===== src/rtl/counter_sched.sv =====
`default_nettype none
// ============================================================================
// Module      : counter_sched
// Description : Two-requester round-robin scheduler sharing one up/down
//               counter; each grant runs a latched number of count steps.
// Revision    : 1.0 - initial release
// ============================================================================
module counter_sched #(
    parameter int CNT_W = 4
) (
    input  logic             clk,
    input  logic             rst,
    input  logic [1:0]       req,
    input  logic [1:0]       dir,
    input  logic [CNT_W-1:0] steps0,
    input  logic [CNT_W-1:0] steps1,
    output logic [1:0]       gnt,
    output logic [1:0]       done,
    output logic             busy,
    output logic             sel,
    output logic             cnt_en,
    output logic [CNT_W-1:0] out
);

    typedef enum logic [1:0] {
        ST_IDLE = 2'd0,
        ST_RUN  = 2'd1,
        ST_DONE = 2'd2
    } state_t;

    state_t           r_state;
    logic             r_rr;
    logic [1:0]       r_gnt;
    logic [1:0]       r_done;
    logic             r_busy;
    logic             r_dir;
    logic [CNT_W-1:0] r_rem;
    logic [CNT_W-1:0] r_out;

    logic             w_pick;
    logic             w_dir;
    logic [CNT_W-1:0] w_steps;
    logic [1:0]       w_gnt;

    // With both requests pending the pointer decides; otherwise the lone requester wins.
    always_comb begin
        w_pick  = (req == 2'b11) ? r_rr : req[1];
        w_dir   = w_pick ? dir[1] : dir[0];
        w_steps = w_pick ? steps1 : steps0;
        w_gnt   = w_pick ? 2'b10 : 2'b01;
    end

    always_ff @(posedge clk) begin
        if (rst) begin
            r_state <= ST_IDLE;
            r_rr    <= 1'b0;
            r_gnt   <= 2'b00;
            r_done  <= 2'b00;
            r_busy  <= 1'b0;
            r_dir   <= 1'b0;
            r_rem   <= '0;
            r_out   <= '0;
        end else begin
            case (r_state)
                ST_IDLE: begin
                    if (req != 2'b00) begin
                        r_gnt  <= w_gnt;
                        r_dir  <= w_dir;
                        r_rem  <= w_steps;
                        r_busy <= 1'b1;
                        if (w_steps == '0) begin
                            r_state <= ST_DONE;
                            r_done  <= w_gnt;
                        end else begin
                            r_state <= ST_RUN;
                        end
                    end
                end
                ST_RUN: begin
                    r_out <= r_dir ? r_out + 1'b1 : r_out - 1'b1;
                    r_rem <= r_rem - 1'b1;
                    if (r_rem == CNT_W'(1)) begin
                        r_state <= ST_DONE;
                        r_done  <= r_gnt;
                    end
                end
                ST_DONE: begin
                    r_state <= ST_IDLE;
                    r_gnt   <= 2'b00;
                    r_done  <= 2'b00;
                    r_busy  <= 1'b0;
                    // Hand priority to whichever requester was not just served.
                    r_rr    <= r_gnt[0];
                end
                default: begin
                    r_state <= ST_IDLE;
                    r_gnt   <= 2'b00;
                    r_done  <= 2'b00;
                    r_busy  <= 1'b0;
                end
            endcase
        end
    end

    assign cnt_en = (r_state == ST_RUN);
    assign sel    = cnt_en & r_dir;
    assign gnt    = r_gnt;
    assign done   = r_done;
    assign busy   = r_busy;
    assign out    = r_out;

endmodule
`default_nettype wire


===== config.mk =====
export PLATFORM = asap7
export DESIGN_NAME = counter_sched
export DESIGN_NICKNAME = d
export VERILOG_FILES = /design/src/rtl/counter_sched.sv
export SDC_FILE = /design/constraint.sdc
export NUM_CORES = 1
export LEC_CHECK = 0
export ABC_AREA = 1
export BUFFER_PORTS_ARGS = -buffer_cell BUFx2_ASAP7_75t_R
export CAP_MARGIN = 10
export CORE_UTILIZATION = 45
export CORNER = WC
export DETAILED_ROUTE_END_ITERATION = 16
export GPL_ROUTABILITY_DRIVEN = 0
export PLACE_DENSITY = 0.68
export SYNTH_ARGS = -nofsm -noshare
export SYNTH_HDL_FRONTEND = slang
export SYNTH_SLANG_ARGS = --single-unit

===== constraint.sdc =====
# times in ps, capacitances in fF
create_clock -name clk -period 570 [get_ports clk]
set_clock_uncertainty 5 [all_clocks]
set_input_delay 142.5 -clock clk [delete_from_list [all_inputs] [get_ports clk]]
set_output_delay 142.5 -clock clk [all_outputs]
set_load 2 [all_outputs]

# Word level (Yosys, flattened, before mapping)
# Cells that the tools add are included.
# op_classes
add_sub_neg,3
n_reduce_logical,9
muxes,19
n_eq_ne,7
n_bitwise,2
# op_table
cell,n
$mux 2,8
$mux 4,3
$pmux 2 s2,3
$pmux 4 s2,1
$reduce_and 2->1,4
$sub 4x1->4 const B,2
$add 4x1->4 const B,1
$eq 2x2->1 const B,2
$eq 4x1->1 const B,1
$logic_not 4->1,1
$ne 2x2->1 const B,2
$reduce_bool 2->1,2
$mux 1,3
$reduce_and 3->1,1
$eq 2x1->1 const B,1
$logic_not 2->1,1
$ne 2x1->1 const B,1
$pmux 1 s2,1
$and 1x1->1,1
$not 1->1,1
# totals
inputBits,14
reg_bits,17
out_inout_bits,11

# Longest topological paths before layout
# Gate-level depths: netlist of the first run.
# logic_depth
ltp_word,7
ltp_mapped,8
depth_no_buf,8

# Least setup slack after synthesis of the first run
# Ideal clock, no wire load.
# synth_path
kind,reg-to-output
from,reg r_state[1]
to,out sel
setup_slack_ps,188.7
t_required_ps,422.5
t_arrival_ps,233.8
stages_incl_launch_ff,4
path_cell_list,DFFHQNx1 -> NAND2x2 -> BUFx6f -> NOR2x1
# synth_between
elab_chain_len,2
# synth_lines
element,line_no,source
from (decl),31,state_t r_state;
from (signal assigned),55,r_state <= ST_IDLE;
from (signal assigned),72,r_state <= ST_DONE;
from (signal assigned),75,r_state <= ST_RUN;
$eq 2x1->1,105,assign cnt_en = (r_state == ST_RUN);
$and 1x1->1,106,assign sel = cnt_en & r_dir;
to (decl),20,"output logic sel,"
# No other way between the ends.

# Worst setup path after layout of the first run
# Same ends and word-level chain as after synthesis.

==> results of run 1 <==
## power by group through the flow
stage | logic [mW] | registers, mW | clock network [mW]
final | 0.0462 | 0.0399 | 0.0139
after floorplan | 0.0400 | 0.0406 | 0
after global routing | 0.0489 | 0.0403 | 0.0149
after detailed placement | 0.0465 | 0.0411 | 0
after CTS | 0.0465 | 0.0399 | 0.0143
after global placement | 0.0460 | 0.0411 | 0
## metrics by stage
step | instances | worst slack [ps]
final | 224 | 69.8
after global routing | 224 | 57.2
after CTS | 224 | 71.2
after detailed placement | 220 | 126
after global placement | 220 | 132
after floorplan | 153 | 189
## critical path: stages, from the launching register on
cell	delay (ps)
DFFHQNx1_ASAP7_75t_R	128
NAND2x2_ASAP7_75t_R	84
NOR2x1_ASAP7_75t_R	31
BUFx2_ASAP7_75t_R	39
## cells in the final DEF, fill, tap and decap left out, types with 2 or more instances in the layout
cell	n
INVx1_ASAP7_75t_R	29
BUFx2_ASAP7_75t_R	28
DFFHQNx1_ASAP7_75t_R	17
NAND2x1_ASAP7_75t_R	16
AO21x1_ASAP7_75t_R	14
OAI21x1_ASAP7_75t_R	11
AOI21x1_ASAP7_75t_R	9
NAND3x1_ASAP7_75t_R	8
AND3x1_ASAP7_75t_R	7
AND2x2_ASAP7_75t_R	7
NOR2x1_ASAP7_75t_R	4
OR3x1_ASAP7_75t_R	4
OA21x2_ASAP7_75t_R	4
NAND2x2_ASAP7_75t_R	3
INVx2_ASAP7_75t_R	3
AOI22x1_ASAP7_75t_R	3
NOR2x2_ASAP7_75t_R	2
## final cells by class
| type | count | share of cell area, % |
|---|---|---|
| flip-flops and latches | 17 | 23.8 |
| clock buffers | 4 | 1.40 |
| well taps | 46 | 6.45 |
| inverters | 34 | 7.99 |
| repair buffers | 24 | 8.41 |
| multi-input cells | 99 | 51.9 |
## logic make-up (layout without fill, tap and decap cells)
logic type / Yosys count / after routing
flip-flops: 17 / 17
adder cells (fa/ha/maj): 1 / 1
AO/OA/AOI/OAI: 45 / 45
buffers and inverters: 37 / 62
AND/OR/NAND/NOR: 53 / 53
## per-layer routing
layer / global-route usage, % / share of wire [%] / vias to the layer above
M6: 0 / 0 / 0
M2: 11.4 / 39 / 645
M7: 0 / 0 / -
M4: 2.07 / 7.6 / 9
M5: 2.63 / 4.2 / 0
M1: - / - / 541
M3: 12.2 / 49 / 47
## sequential cells by signal, summed over array words and instances, names as in the netlist
signal	cells
busy	1
r_rr	1
done	2
out	4
gnt	2
r_rem	4
r_state	2
r_dir	1
## worst max path at each step
stage / to / slack (ps)
detailed placement: r_rem[1]$_SDFFE_PP0P_ / 126
global placement: r_rem[1]$_SDFFE_PP0P_ / 132
floorplan: sel / 189
global route: sel / 57
CTS: sel / 71
finish: sel / 70
==> results.txt, run 1 <==
- The flow ran to the end, and the final reports show no timing, DRC or antenna violations.
- The final-report max-slew violation count is 0.
- Of all nets on the critical path, the largest fanout is 12.
- Number of buffers created by CTS: 3
* Largest area contributor in the netlist: DFFHQNx1_ASAP7_75t_R
- Measured along the x axis, the die boundary spans 8.31 microns.
- Count of cells along the worst register-to-register path: 6
* Power density over the cells: 4810 nW/um^2
- Hold is met by 88.3 ps.
* Routed length on M2: 111 microns
- The first global-routing pass estimated 513 microns of wire.
* Maxcap violations: 0
- After clock tree synthesis, the clock-pin slew on the worst setup and hold paths is 45 ps.
- By area the synthesized netlist is led by DFFHQNx1_ASAP7_75t_R (28%), NAND2x1_ASAP7_75t_R (7.8%), NAND3x1_ASAP7_75t_R (7.2%), OAI21x1_ASAP7_75t_R (7.2%), INVx1_ASAP7_75t_R (7.1%).
* Clock latency of the later-clocked register in the worst-skew pair: 65 ps
- The worst setup path is launched from a flip-flop.
- Mean number of vias per cell: 5.54
- STA classifies the critical path endpoint as an output port.
* Vias post-DR: 1,242
- For this run, the number of Yosys warnings is 1.
* Core box area: 38.9 sq um
- Maximum buffer depth of the clock tree: 2
- Leakage dissipation: 216 nW
- Detailed placement ended at an HPWL of 250 microns.
- Fraction of the cycle the final worst path needs: 87.7%
* Int Power: 60.8 uW
- Via count of the first global-routing pass: 1,283
- TritonCTS clock tree: done
- Switching power: 38.9 uW
* Synthesized area per cell: 0.117 sq um
- Die ar.: 69.0 sq um
- Height of the chip: 8.31 microns
- In this run the critical register-to-register path is captured at r_dir$_SDFFE_PP0P_.
- Top-count cell post-synth: INVx1_ASAP7_75t_R
- The finished cells cover 20.8 sq um.
* Dominant combinational cell family by area after synthesis: simple AND/OR/NAND/NOR gates
- Minimum clock period: 500 ps
- Initial core utilization: 46.0%
* Post-synthesis cell count: 153
- VDD IR-drop max: 1.35 mV
* Type of the worst min-delay path: reg2reg
* Routed wire length on M4: 22 microns
- For the pin with the worst max-slew slack, the measured transition is 120 ps.
- Data arrives at the worst endpoint at 353 ps.
- Sum of M3 wire segment lengths after detailed routing: 142 microns
- Once placement finished, the instance area stood at 20.5 sq um.
* Residual DRC count: 0
* Share of final-layout standard cells stronger than drive strength 1: 29.2%
- In this run the number of H-tree levels came out at 1.
- Setup repair after global routing left no endpoint under its margin.
- In this run, post-CTS hold repair placed 0 buffers.
- Maximum number of pins on one net before global-route repair: 13
* Flops & latches, synth: 17
- Global router's overall resource usage: 5.79%
* Drt first pass iters: 2
* Std-Cell Rows: 23
- Switching part of the total power: 38.9%
* Overflow left after global routing: 0
- Port buffering added 24 buffers.
* Most frequent cells after synthesis: INVx1_ASAP7_75t_R (29), DFFHQNx1_ASAP7_75t_R (17), NAND2x1_ASAP7_75t_R (16)
* Seq/Total Area, Yosys: 27.7%
- Antenna violation net count after detailed routing: 0
* ANT cells: 0
- Registers take 4.96 sq um.
- Synthesis produced a netlist with a net count of 168.
- Gates resized during post-CTS repair numbered 0.
- Timing startpoint of the critical path: r_state[1]$_SDFFE_PP0P_
* Root buffer cell: BUFx2_ASAP7_75t_R
- Final setup vio count: 0
- For this block, the initial DRC count from the detailed router was 32.
- Most frequently used flop master after synthesis: DFFHQNx1_ASAP7_75t_R
- Fill cells in the final layout number 236.
- Share of the synthesized netlist area taken by xor and xnor gates: 0%
* Proportion of netlist area held by the largest area contributor: 27.7%
- The worst pin sits at a relative slew slack of 62.5%.
* R2r startpoint: r_state[1]$_SDFFE_PP0P_
* Post-synthesis share of cell area spent on full adders, half adders and majority gates: 1.14%
* Compound-gate portion of the synthesized area: 27.6%
- The worst hold path terminates at done[0]$_SDFFE_PP0P_.
- Multi-input combinational cell area: 10.8 sq um
- The clock net in this run drives a total of 17 sinks.
- Achievable frequency: 2000 MHz
- STA puts the critical path data required time at 423 ps.
* Class of the most critical setup path: reg2out
- In this run the count of I/O pins placed on the die edge is 25.
* Sequential power share: 39.9%
- The net count of the finished layout is 194.
* Clock power share: 13.9%
- Utilization after layout: 53.5%
- Postcts setup bufs: 0
- Synthesized-area fraction occupied by and/or/nand/nor cells: 31.6%
* Netlist area before placement: 17.9 sq um
* Asr flop ratio synth: 0%
- Wire length after detailed routing: 288 microns
- The share of total power dissipated in combinational logic is 46.2%.
* Total negative setup slack: 0 ps
- Synthesis-to-layout area growth: 16.2%
* Flop-to-flop setup slack: 187 ps
* Tot Pwr: 100 uW
- Final hold viol count: 0
* Number of distinct library cells after synthesis: 28
* Worst hold path cell count: 3
* Worst Hold Launch: done[0]$_SDFFE_PP0P_
- Dividing the detail-routed wire length by the instance count gives 1.29 microns.
Power figures use the tool's default switching activity.
==> run 2: changes to the inputs <==
CORE_UTILIZATION = 42   (was 45)
PLACE_DENSITY = not set   (was 0.68)
==> run 2 against run 1 <==
  * First-iteration DRC count is 66% lower
  * Largest power group unchanged
  * Critical path type unchanged
  * Via count is 1.5% lower
  * Non-clock buffer count stayed put
  * Critical endpoint is now cnt_en
==> results.txt, run 2 (synthesis gave the netlist of run 1 again) <==
* Status: complete, no violations
- Final hold viol count: 0 (unchanged)
- Worst Hold Launch: done[1]$_SDFFE_PP0P_
* Horizontal die dimension: 8.53 microns (+2.7%)
- The row count came to 23 (unchanged).
- The most critical setup path has its startpoint at r_state[1]$_SDFFE_PP0P_.
* Drt first pass iters: 2 (unchanged)
- The final-report max-slew violation count came to 0 (unchanged).
- R2r startpoint: r_state[1]$_SDFFE_PP0P_
- Class of the most critical setup path: reg2out
- The all-layer global routing usage was 5.97% (+0.18 points).
- The detailed placement HPWL is 259 microns (+3.8%).
- The final hold slack came to 88.5 ps (+0.205 ps).
* Via count of the first global-routing pass: 1,263 (-1.6%)
- Total negative setup slack: 0 ps (unchanged)
- Actual transition at the worst max-transition pin: 119 ps (-1.08 ps)
- Type of the worst min-delay path: reg2reg
* Post-place instance area: 20.5 sq um (unchanged)
- The vias after detailed routing came to 1,223 (-1.5%).
- Remaining max-slew budget at the tightest pin: 62.9% (+0.34 points)
* Maxcap violations: 0 (unchanged)
* Critical Path Start Type: flip-flop
- Power density over the cells: 5000 nW/um^2 (+4.1%)
- Height of the chip: 8.53 microns (+2.7%)
- The die area was 72.7 sq um (+5.4%).
* Detail-routed net length per standard cell: 1.35 microns (+4.9%)
* Number of buffers added on ports: 24 (unchanged)
- The power after layout was 105 uW (+4.7%).
* Setup repair after global routing missed its margin: false
* Fraction of the cycle the final worst path needs: 87.9% (+0.12 points)
- Top Ports: 25 (unchanged)
- Wire length after detailed routing: 302 microns (+4.9%)
- The total of cells resized after clock tree synthesis is 0 (unchanged).
* Maximum number of pins on one net before global-route repair: 13 (unchanged)
- Initial core utilization: 44.5% (-1.5 points)
- Mean number of vias per cell: 5.46 (-1.5%)
- The quantity of hold-fixing buffers added after cts was 0 (unchanged).
- Synthesis-to-layout area growth: 16.9%
- Maximum buffer depth of the clock tree: 2 (unchanged)
- The shortest period the worst path allows came to 501 ps (+0.704 ps).
- The worst setup path is captured at an output port.
- Final Net Count: 194 (unchanged)
- The number of clock buffers inserted by TritonCTS was 3 (unchanged).
- Core box area: 40.2 sq um (+3.4%)
- The standby leakage power came to 220 nW (+1.5%).
- Area of all placed cells without fillers: 20.9 sq um (+0.63%)
- The maximum net fanout on the critical path is 12 (unchanged).
- The fmax is 2000 MHz (-0.14%).
* TritonCTS clock tree: done
- The number of clock sinks is 17 (unchanged).
* Instance count after placement with tap cells included: 220 (unchanged)
- The final instance count without filler cells came to 224 (unchanged).
- The critical path required time came to 423 ps (about the same).
- The library cell used most frequently in the layout, excluding fill and tap cells, is INVx1_ASAP7_75t_R.
- The clock slew at the register clock pins of the worst setup and hold paths is 50 ps (+5 ps).
- The largest voltage drop on the vdd net came to 1.49 mV (+11%).
* Antenna violation net count after detailed routing: 0 (unchanged)
- Residual DRC count: 0 (unchanged)
* ANT cells: 0 (unchanged)
- The top cell types in the final layout, fill and taps aside, are INVx1_ASAP7_75t_R (29), BUFx2_ASAP7_75t_R (27), DFFHQNx1_ASAP7_75t_R (17), NAND2x1_ASAP7_75t_R (16), AO21x1_ASAP7_75t_R (14).
- Share of final-layout standard cells stronger than drive strength 1: 29.2% (unchanged)
* Clock latency of the later-clocked register in the worst-skew pair: 67 ps (+2 ps)
- The count of H-tree levels built during CTS came to 1 (unchanged).
- Arrival time of the worst setup path: 353 ps (about the same)
- The residual overflow from global routing came to 0 (unchanged).
- The first-pass GRT wire length came to 536 microns (+4.5%).
- The setup violation total in the final timing report is 0 (unchanged).
- Initial drt markers: 11 (-66%)
* Root buffer cell: BUFx2_ASAP7_75t_R
- Postcts setup bufs: 0 (unchanged)
## run 2: cell types whose count changed in the layout (fill, tap and decap cells not counted)
cell / before / now
BUFx10_ASAP7_75t_R: 0 / 1
BUFx2_ASAP7_75t_R: 28 / 27
## run 2: path summary, 6_finish.rpt
path	to	slack, ps	cells after the start
hold reg to reg	done[1]$_SDFFE_PP0P_	88	3
setup / recovery	cnt_en	69	3
setup reg to reg	r_rem[1]$_SDFFE_PP0P_	190	7
hold / removal	done[1]$_SDFFE_PP0P_	88	3
## run 2: area by class of cell
cell class,instances,area (sq um)
clock buffers,4,0.423
flip-flops and latches,17,4.96
inverters,34,1.66
repair buffers,24,1.75
multi-input cells,99,10.8
fillers,227,19.3
well taps,46,1.34
## run 2: through the flow
step           setup slack (ps)  utilization [%]
2_1_floorplan               189                -
3_3_place_gp                131             51.0
3_5_place_dp                126             51.0
4_1_cts                    65.7             52.0
5_1_grt                    49.0             52.0
6_report                   69.1             52.0
## run 2: critical path: stages, from the launching register on
cell and delay (ps):
DFFHQNx1_ASAP7_75t_R 129, NAND2x2_ASAP7_75t_R 84, INVx8_ASAP7_75t_R 29, BUFx2_ASAP7_75t_R 40
## run 2: where the power goes
group / switching (mW) / internal [mW]
registers: 0.00441 / 0.0354
clock network: 0.00884 / 0.00998
logic: 0.0260 / 0.0199
## run 2: metal layers
layer	vias to the layer above	track usage [%]	routed length, microns
M6	0	0	0
M5	0	2.79	13
M4	10	1.89	21
M3	42	11.9	143
M2	630	12.5	123
M1	541	-	-
M7	-	0	0
==> run 3: changes to the inputs <==
CORE_MARGIN = 0.75   (was not set)
CORE_UTILIZATION = 30   (was 42)
TNS_END_PERCENT = 20   (was not set)
==> run 3 against run 2 <==
  * Global-route usage fell by 1.3 points
  * Clock power fell by 25%
  * Via count rose by 3.8%
  * Flip-flop and latch count did not move
  * Maximum frequency rose by 0.60%
  * Die area rose by 17%
==> results.txt, run 3 (synthesis gave the netlist of run 1 again) <==
- The die area was 85.1 sq um (+17%).
- The startpoint identified for the worst hold timing path is done[0]$_SDFFE_PP0P_.
- Critical Path Start Type: flip-flop
- Tot Pwr: 100 uW (-4.3%)
- Share of final-layout standard cells stronger than drive strength 1: 29.2% (unchanged)
* ANT cells: 0 (unchanged)
* Height of the chip: 9.23 microns (+8.2%)
* Worst path cell trace: NAND2x2 -> NOR2x1 -> BUFx2
- Global-route wire length before repair: 513 microns (-4.3%)
* Total negative setup slack: 0 ps (unchanged)
- Status: complete, no violations
- Final Net Count: 194 (unchanged)
- Mean number of vias per cell: 5.42 (-0.67%)
- Top Ports: 25 (unchanged)
- The M2 wire length came to 137 microns (+11%).
- Compared with the post-synthesis result, the final layout area differs by 17.8%.
* Power density over the cells: 4750 nW/um^2 (-5.0%)
- The count of filler cells inserted in the layout was 308 (+36%).
- Final number of max-transition violations: 0 (unchanged)
- The logic depth of the worst path, buffers included came to 3 (unchanged).
- The effective utilization at floorplan was 30.9% (-14 points).
* Via count of the first global-routing pass: 1,213 (-4.0%)
- The actual slew at the worst max-slew pin is 119 ps (+0.0928 ps).
- Setup repair after global routing left no endpoint under its margin.
* Core box area: 58.0 sq um (+44%)
- Slowest cell delay on critical path: 127 ps (about the same)
- Gates resized, CTS repair: 0 (unchanged)
- Maximum buffer depth of the clock tree: 2 (unchanged)
* Required time at the worst-slack endpoint: 423 ps (about the same)
- Type of element capturing the critical path: output port
* Minimum clock period: 498 ps (-3.01 ps)
- Utilization after layout: 36.4% (-16 points)
* Wire length after detailed routing: 299 microns (-0.99%)
- TritonCTS built the clock tree.
- The fmax came to 2010 MHz (+0.60%).
* Cell with the largest stage delay on the worst path: DFFHQNx1_ASAP7_75t_R
* Final setup vio count: 0 (unchanged)
* Arrival time of the worst setup path: 350 ps (-3 ps)
* Vias post-DR: 1,269 (+3.8%)
* Sum of M3 wire segment lengths after detailed routing: 134 microns (-6.3%)
* Number of buffers added on ports: 24 (unchanged)
- The cell count of the worst hold path came to 3 (unchanged).
- Routed wire length on M4: 16 microns (-24%)
- The endpoint identified for the worst register-to-register timing path is r_dir$_SDFFE_PP0P_.
- The final number of hold-violating endpoints is 0 (unchanged).
* Type of the worst min-delay path: reg2reg
* Clock latency of the later-clocked register in the worst-skew pair: 65 ps (about the same)
- Clock-pin slew of the registers on the worst-case setup and hold paths: 45 ps (-5 ps)
- The flop-to-flop setup slack came to 191 ps (+2 ps).
- The number of clock sinks came to 17 (unchanged).
- Remaining max-slew budget at the tightest pin: 62.8% (about the same)
* Fraction of the cycle the final worst path needs: 87.3% (-0.53 points)
- The number of clock buffers inserted by TritonCTS is 3 (unchanged).
* Endpoint, Worst Hold: done[0]$_SDFFE_PP0P_
* Horizontal die dimension: 9.23 microns (+8.2%)
- Overflow left after global routing: 0 (unchanged)
- The number of post-CTS setup repair buffers is 0 (unchanged).
- The standby leakage power was 216 nW (-1.5%).
- Category of cells accounting for the largest share of critical-path delay: flip-flops
- R2r startpoint: r_state[1]$_SDFFE_PP0P_
- Maximum number of pins on one net before global-route repair: 13 (unchanged)
- The number of iterations in the first detailed-routing pass is 1 (-1).
* Class of the most critical setup path: reg2out
* Leading cell types in the layout, fill and taps excluded: INVx1_ASAP7_75t_R (29), BUFx2_ASAP7_75t_R (28), DFFHQNx1_ASAP7_75t_R (17), NAND2x1_ASAP7_75t_R (16), AO21x1_ASAP7_75t_R (14)
* Detail-routed net length per standard cell: 1.28 microns (-5.2%)
* Root buffer cell: BUFx2_ASAP7_75t_R
- Maxcap violations: 0 (unchanged)
- The library cell used most frequently in the layout, excluding fill and tap cells, is INVx1_ASAP7_75t_R.
- The row count came to 28 (+22%).
- The quantity of hold-fixing buffers added after cts came to 0 (unchanged).
- The path depth of the worst reg2reg path came to 6 (-1).
- Deepest level of the CTS H-tree: 1 (unchanged)
- The final hold slack was 87.6 ps (-0.863 ps).
* Antenna violation net count after detailed routing: 0 (unchanged)
- Hpwl dp: 245 microns (-5.5%)
- Global router's overall resource usage: 4.66% (-1.3 points)
* Residual DRC count: 0 (unchanged)
* Initial drt markers: 0 (-11)
- Buf/Inv on CP: 1 (-1)
- VDD IR-drop max: 0.922 mV (-38%)
- Maximum net fanout on the critical path: 12 (unchanged)
[run 3: worst max-delay path by stage]
stage / from / endpoint / slack (ps)
6_report: r_state[1]$_SDFFE_PP0P_ / sel / 72
5_1_grt: r_state[1]$_SDFFE_PP0P_ / sel / 53
4_1_cts: r_state[1]$_SDFFE_PP0P_ / cnt_en / 69
3_5_place_dp: req[1] / r_rem[1]$_SDFFE_PP0P_ / 124
3_3_place_gp: req[1] / r_rem[1]$_SDFFE_PP0P_ / 130
2_1_floorplan: r_state[1]$_SDFFE_PP0P_ / sel / 189
[run 3: cell type report]
cell class	count	area (sq um)	area share [%]
Multi-Input combinational cell	99	10.8	51.2
Sequential cell	17	4.96	23.5
Timing Repair Buffer	24	1.75	8.29
Inverter	34	1.66	7.88
Tap cell	56	1.63	7.74
Clock buffer	4	0.292	1.38
[run 3: power by group]
group | switching (mW) | leakage, nW | internal (mW)
sequential | 0.00435 | 47.2 | 0.0354
clock | 0.00850 | 3.77 | 0.00556
combinational | 0.0263 | 165 | 0.0199
[run 3: routing by layer]
metal	global-route usage, %	vias up	part of all wire [%]
M7	0	-	0
M6	0	0	0
M5	1.75	0	3.3
M4	1.33	14	5.4
M3	8.66	48	45
M2	10.9	666	46
M1	-	541	-
[run 3: through the flow]
step | cells | setup slack, ps | area (sq um)
2_1_floorplan | 153 | 189 | 17.9
3_3_place_gp | 230 | 130 | 20.8
3_5_place_dp | 230 | 124 | 20.8
4_1_cts | 234 | 68.8 | 21.1
5_1_grt | 234 | 52.7 | 21.1
6_report | 234 | 72.1 | 21.1
[run 3: tightest hold or removal path: cells and delay by family, from the launching register on]
family                 cells  cell delay [ps]
DFF                        1               77
buffers and inverters      1               17
AOI/OAI and AO/OA          2               25
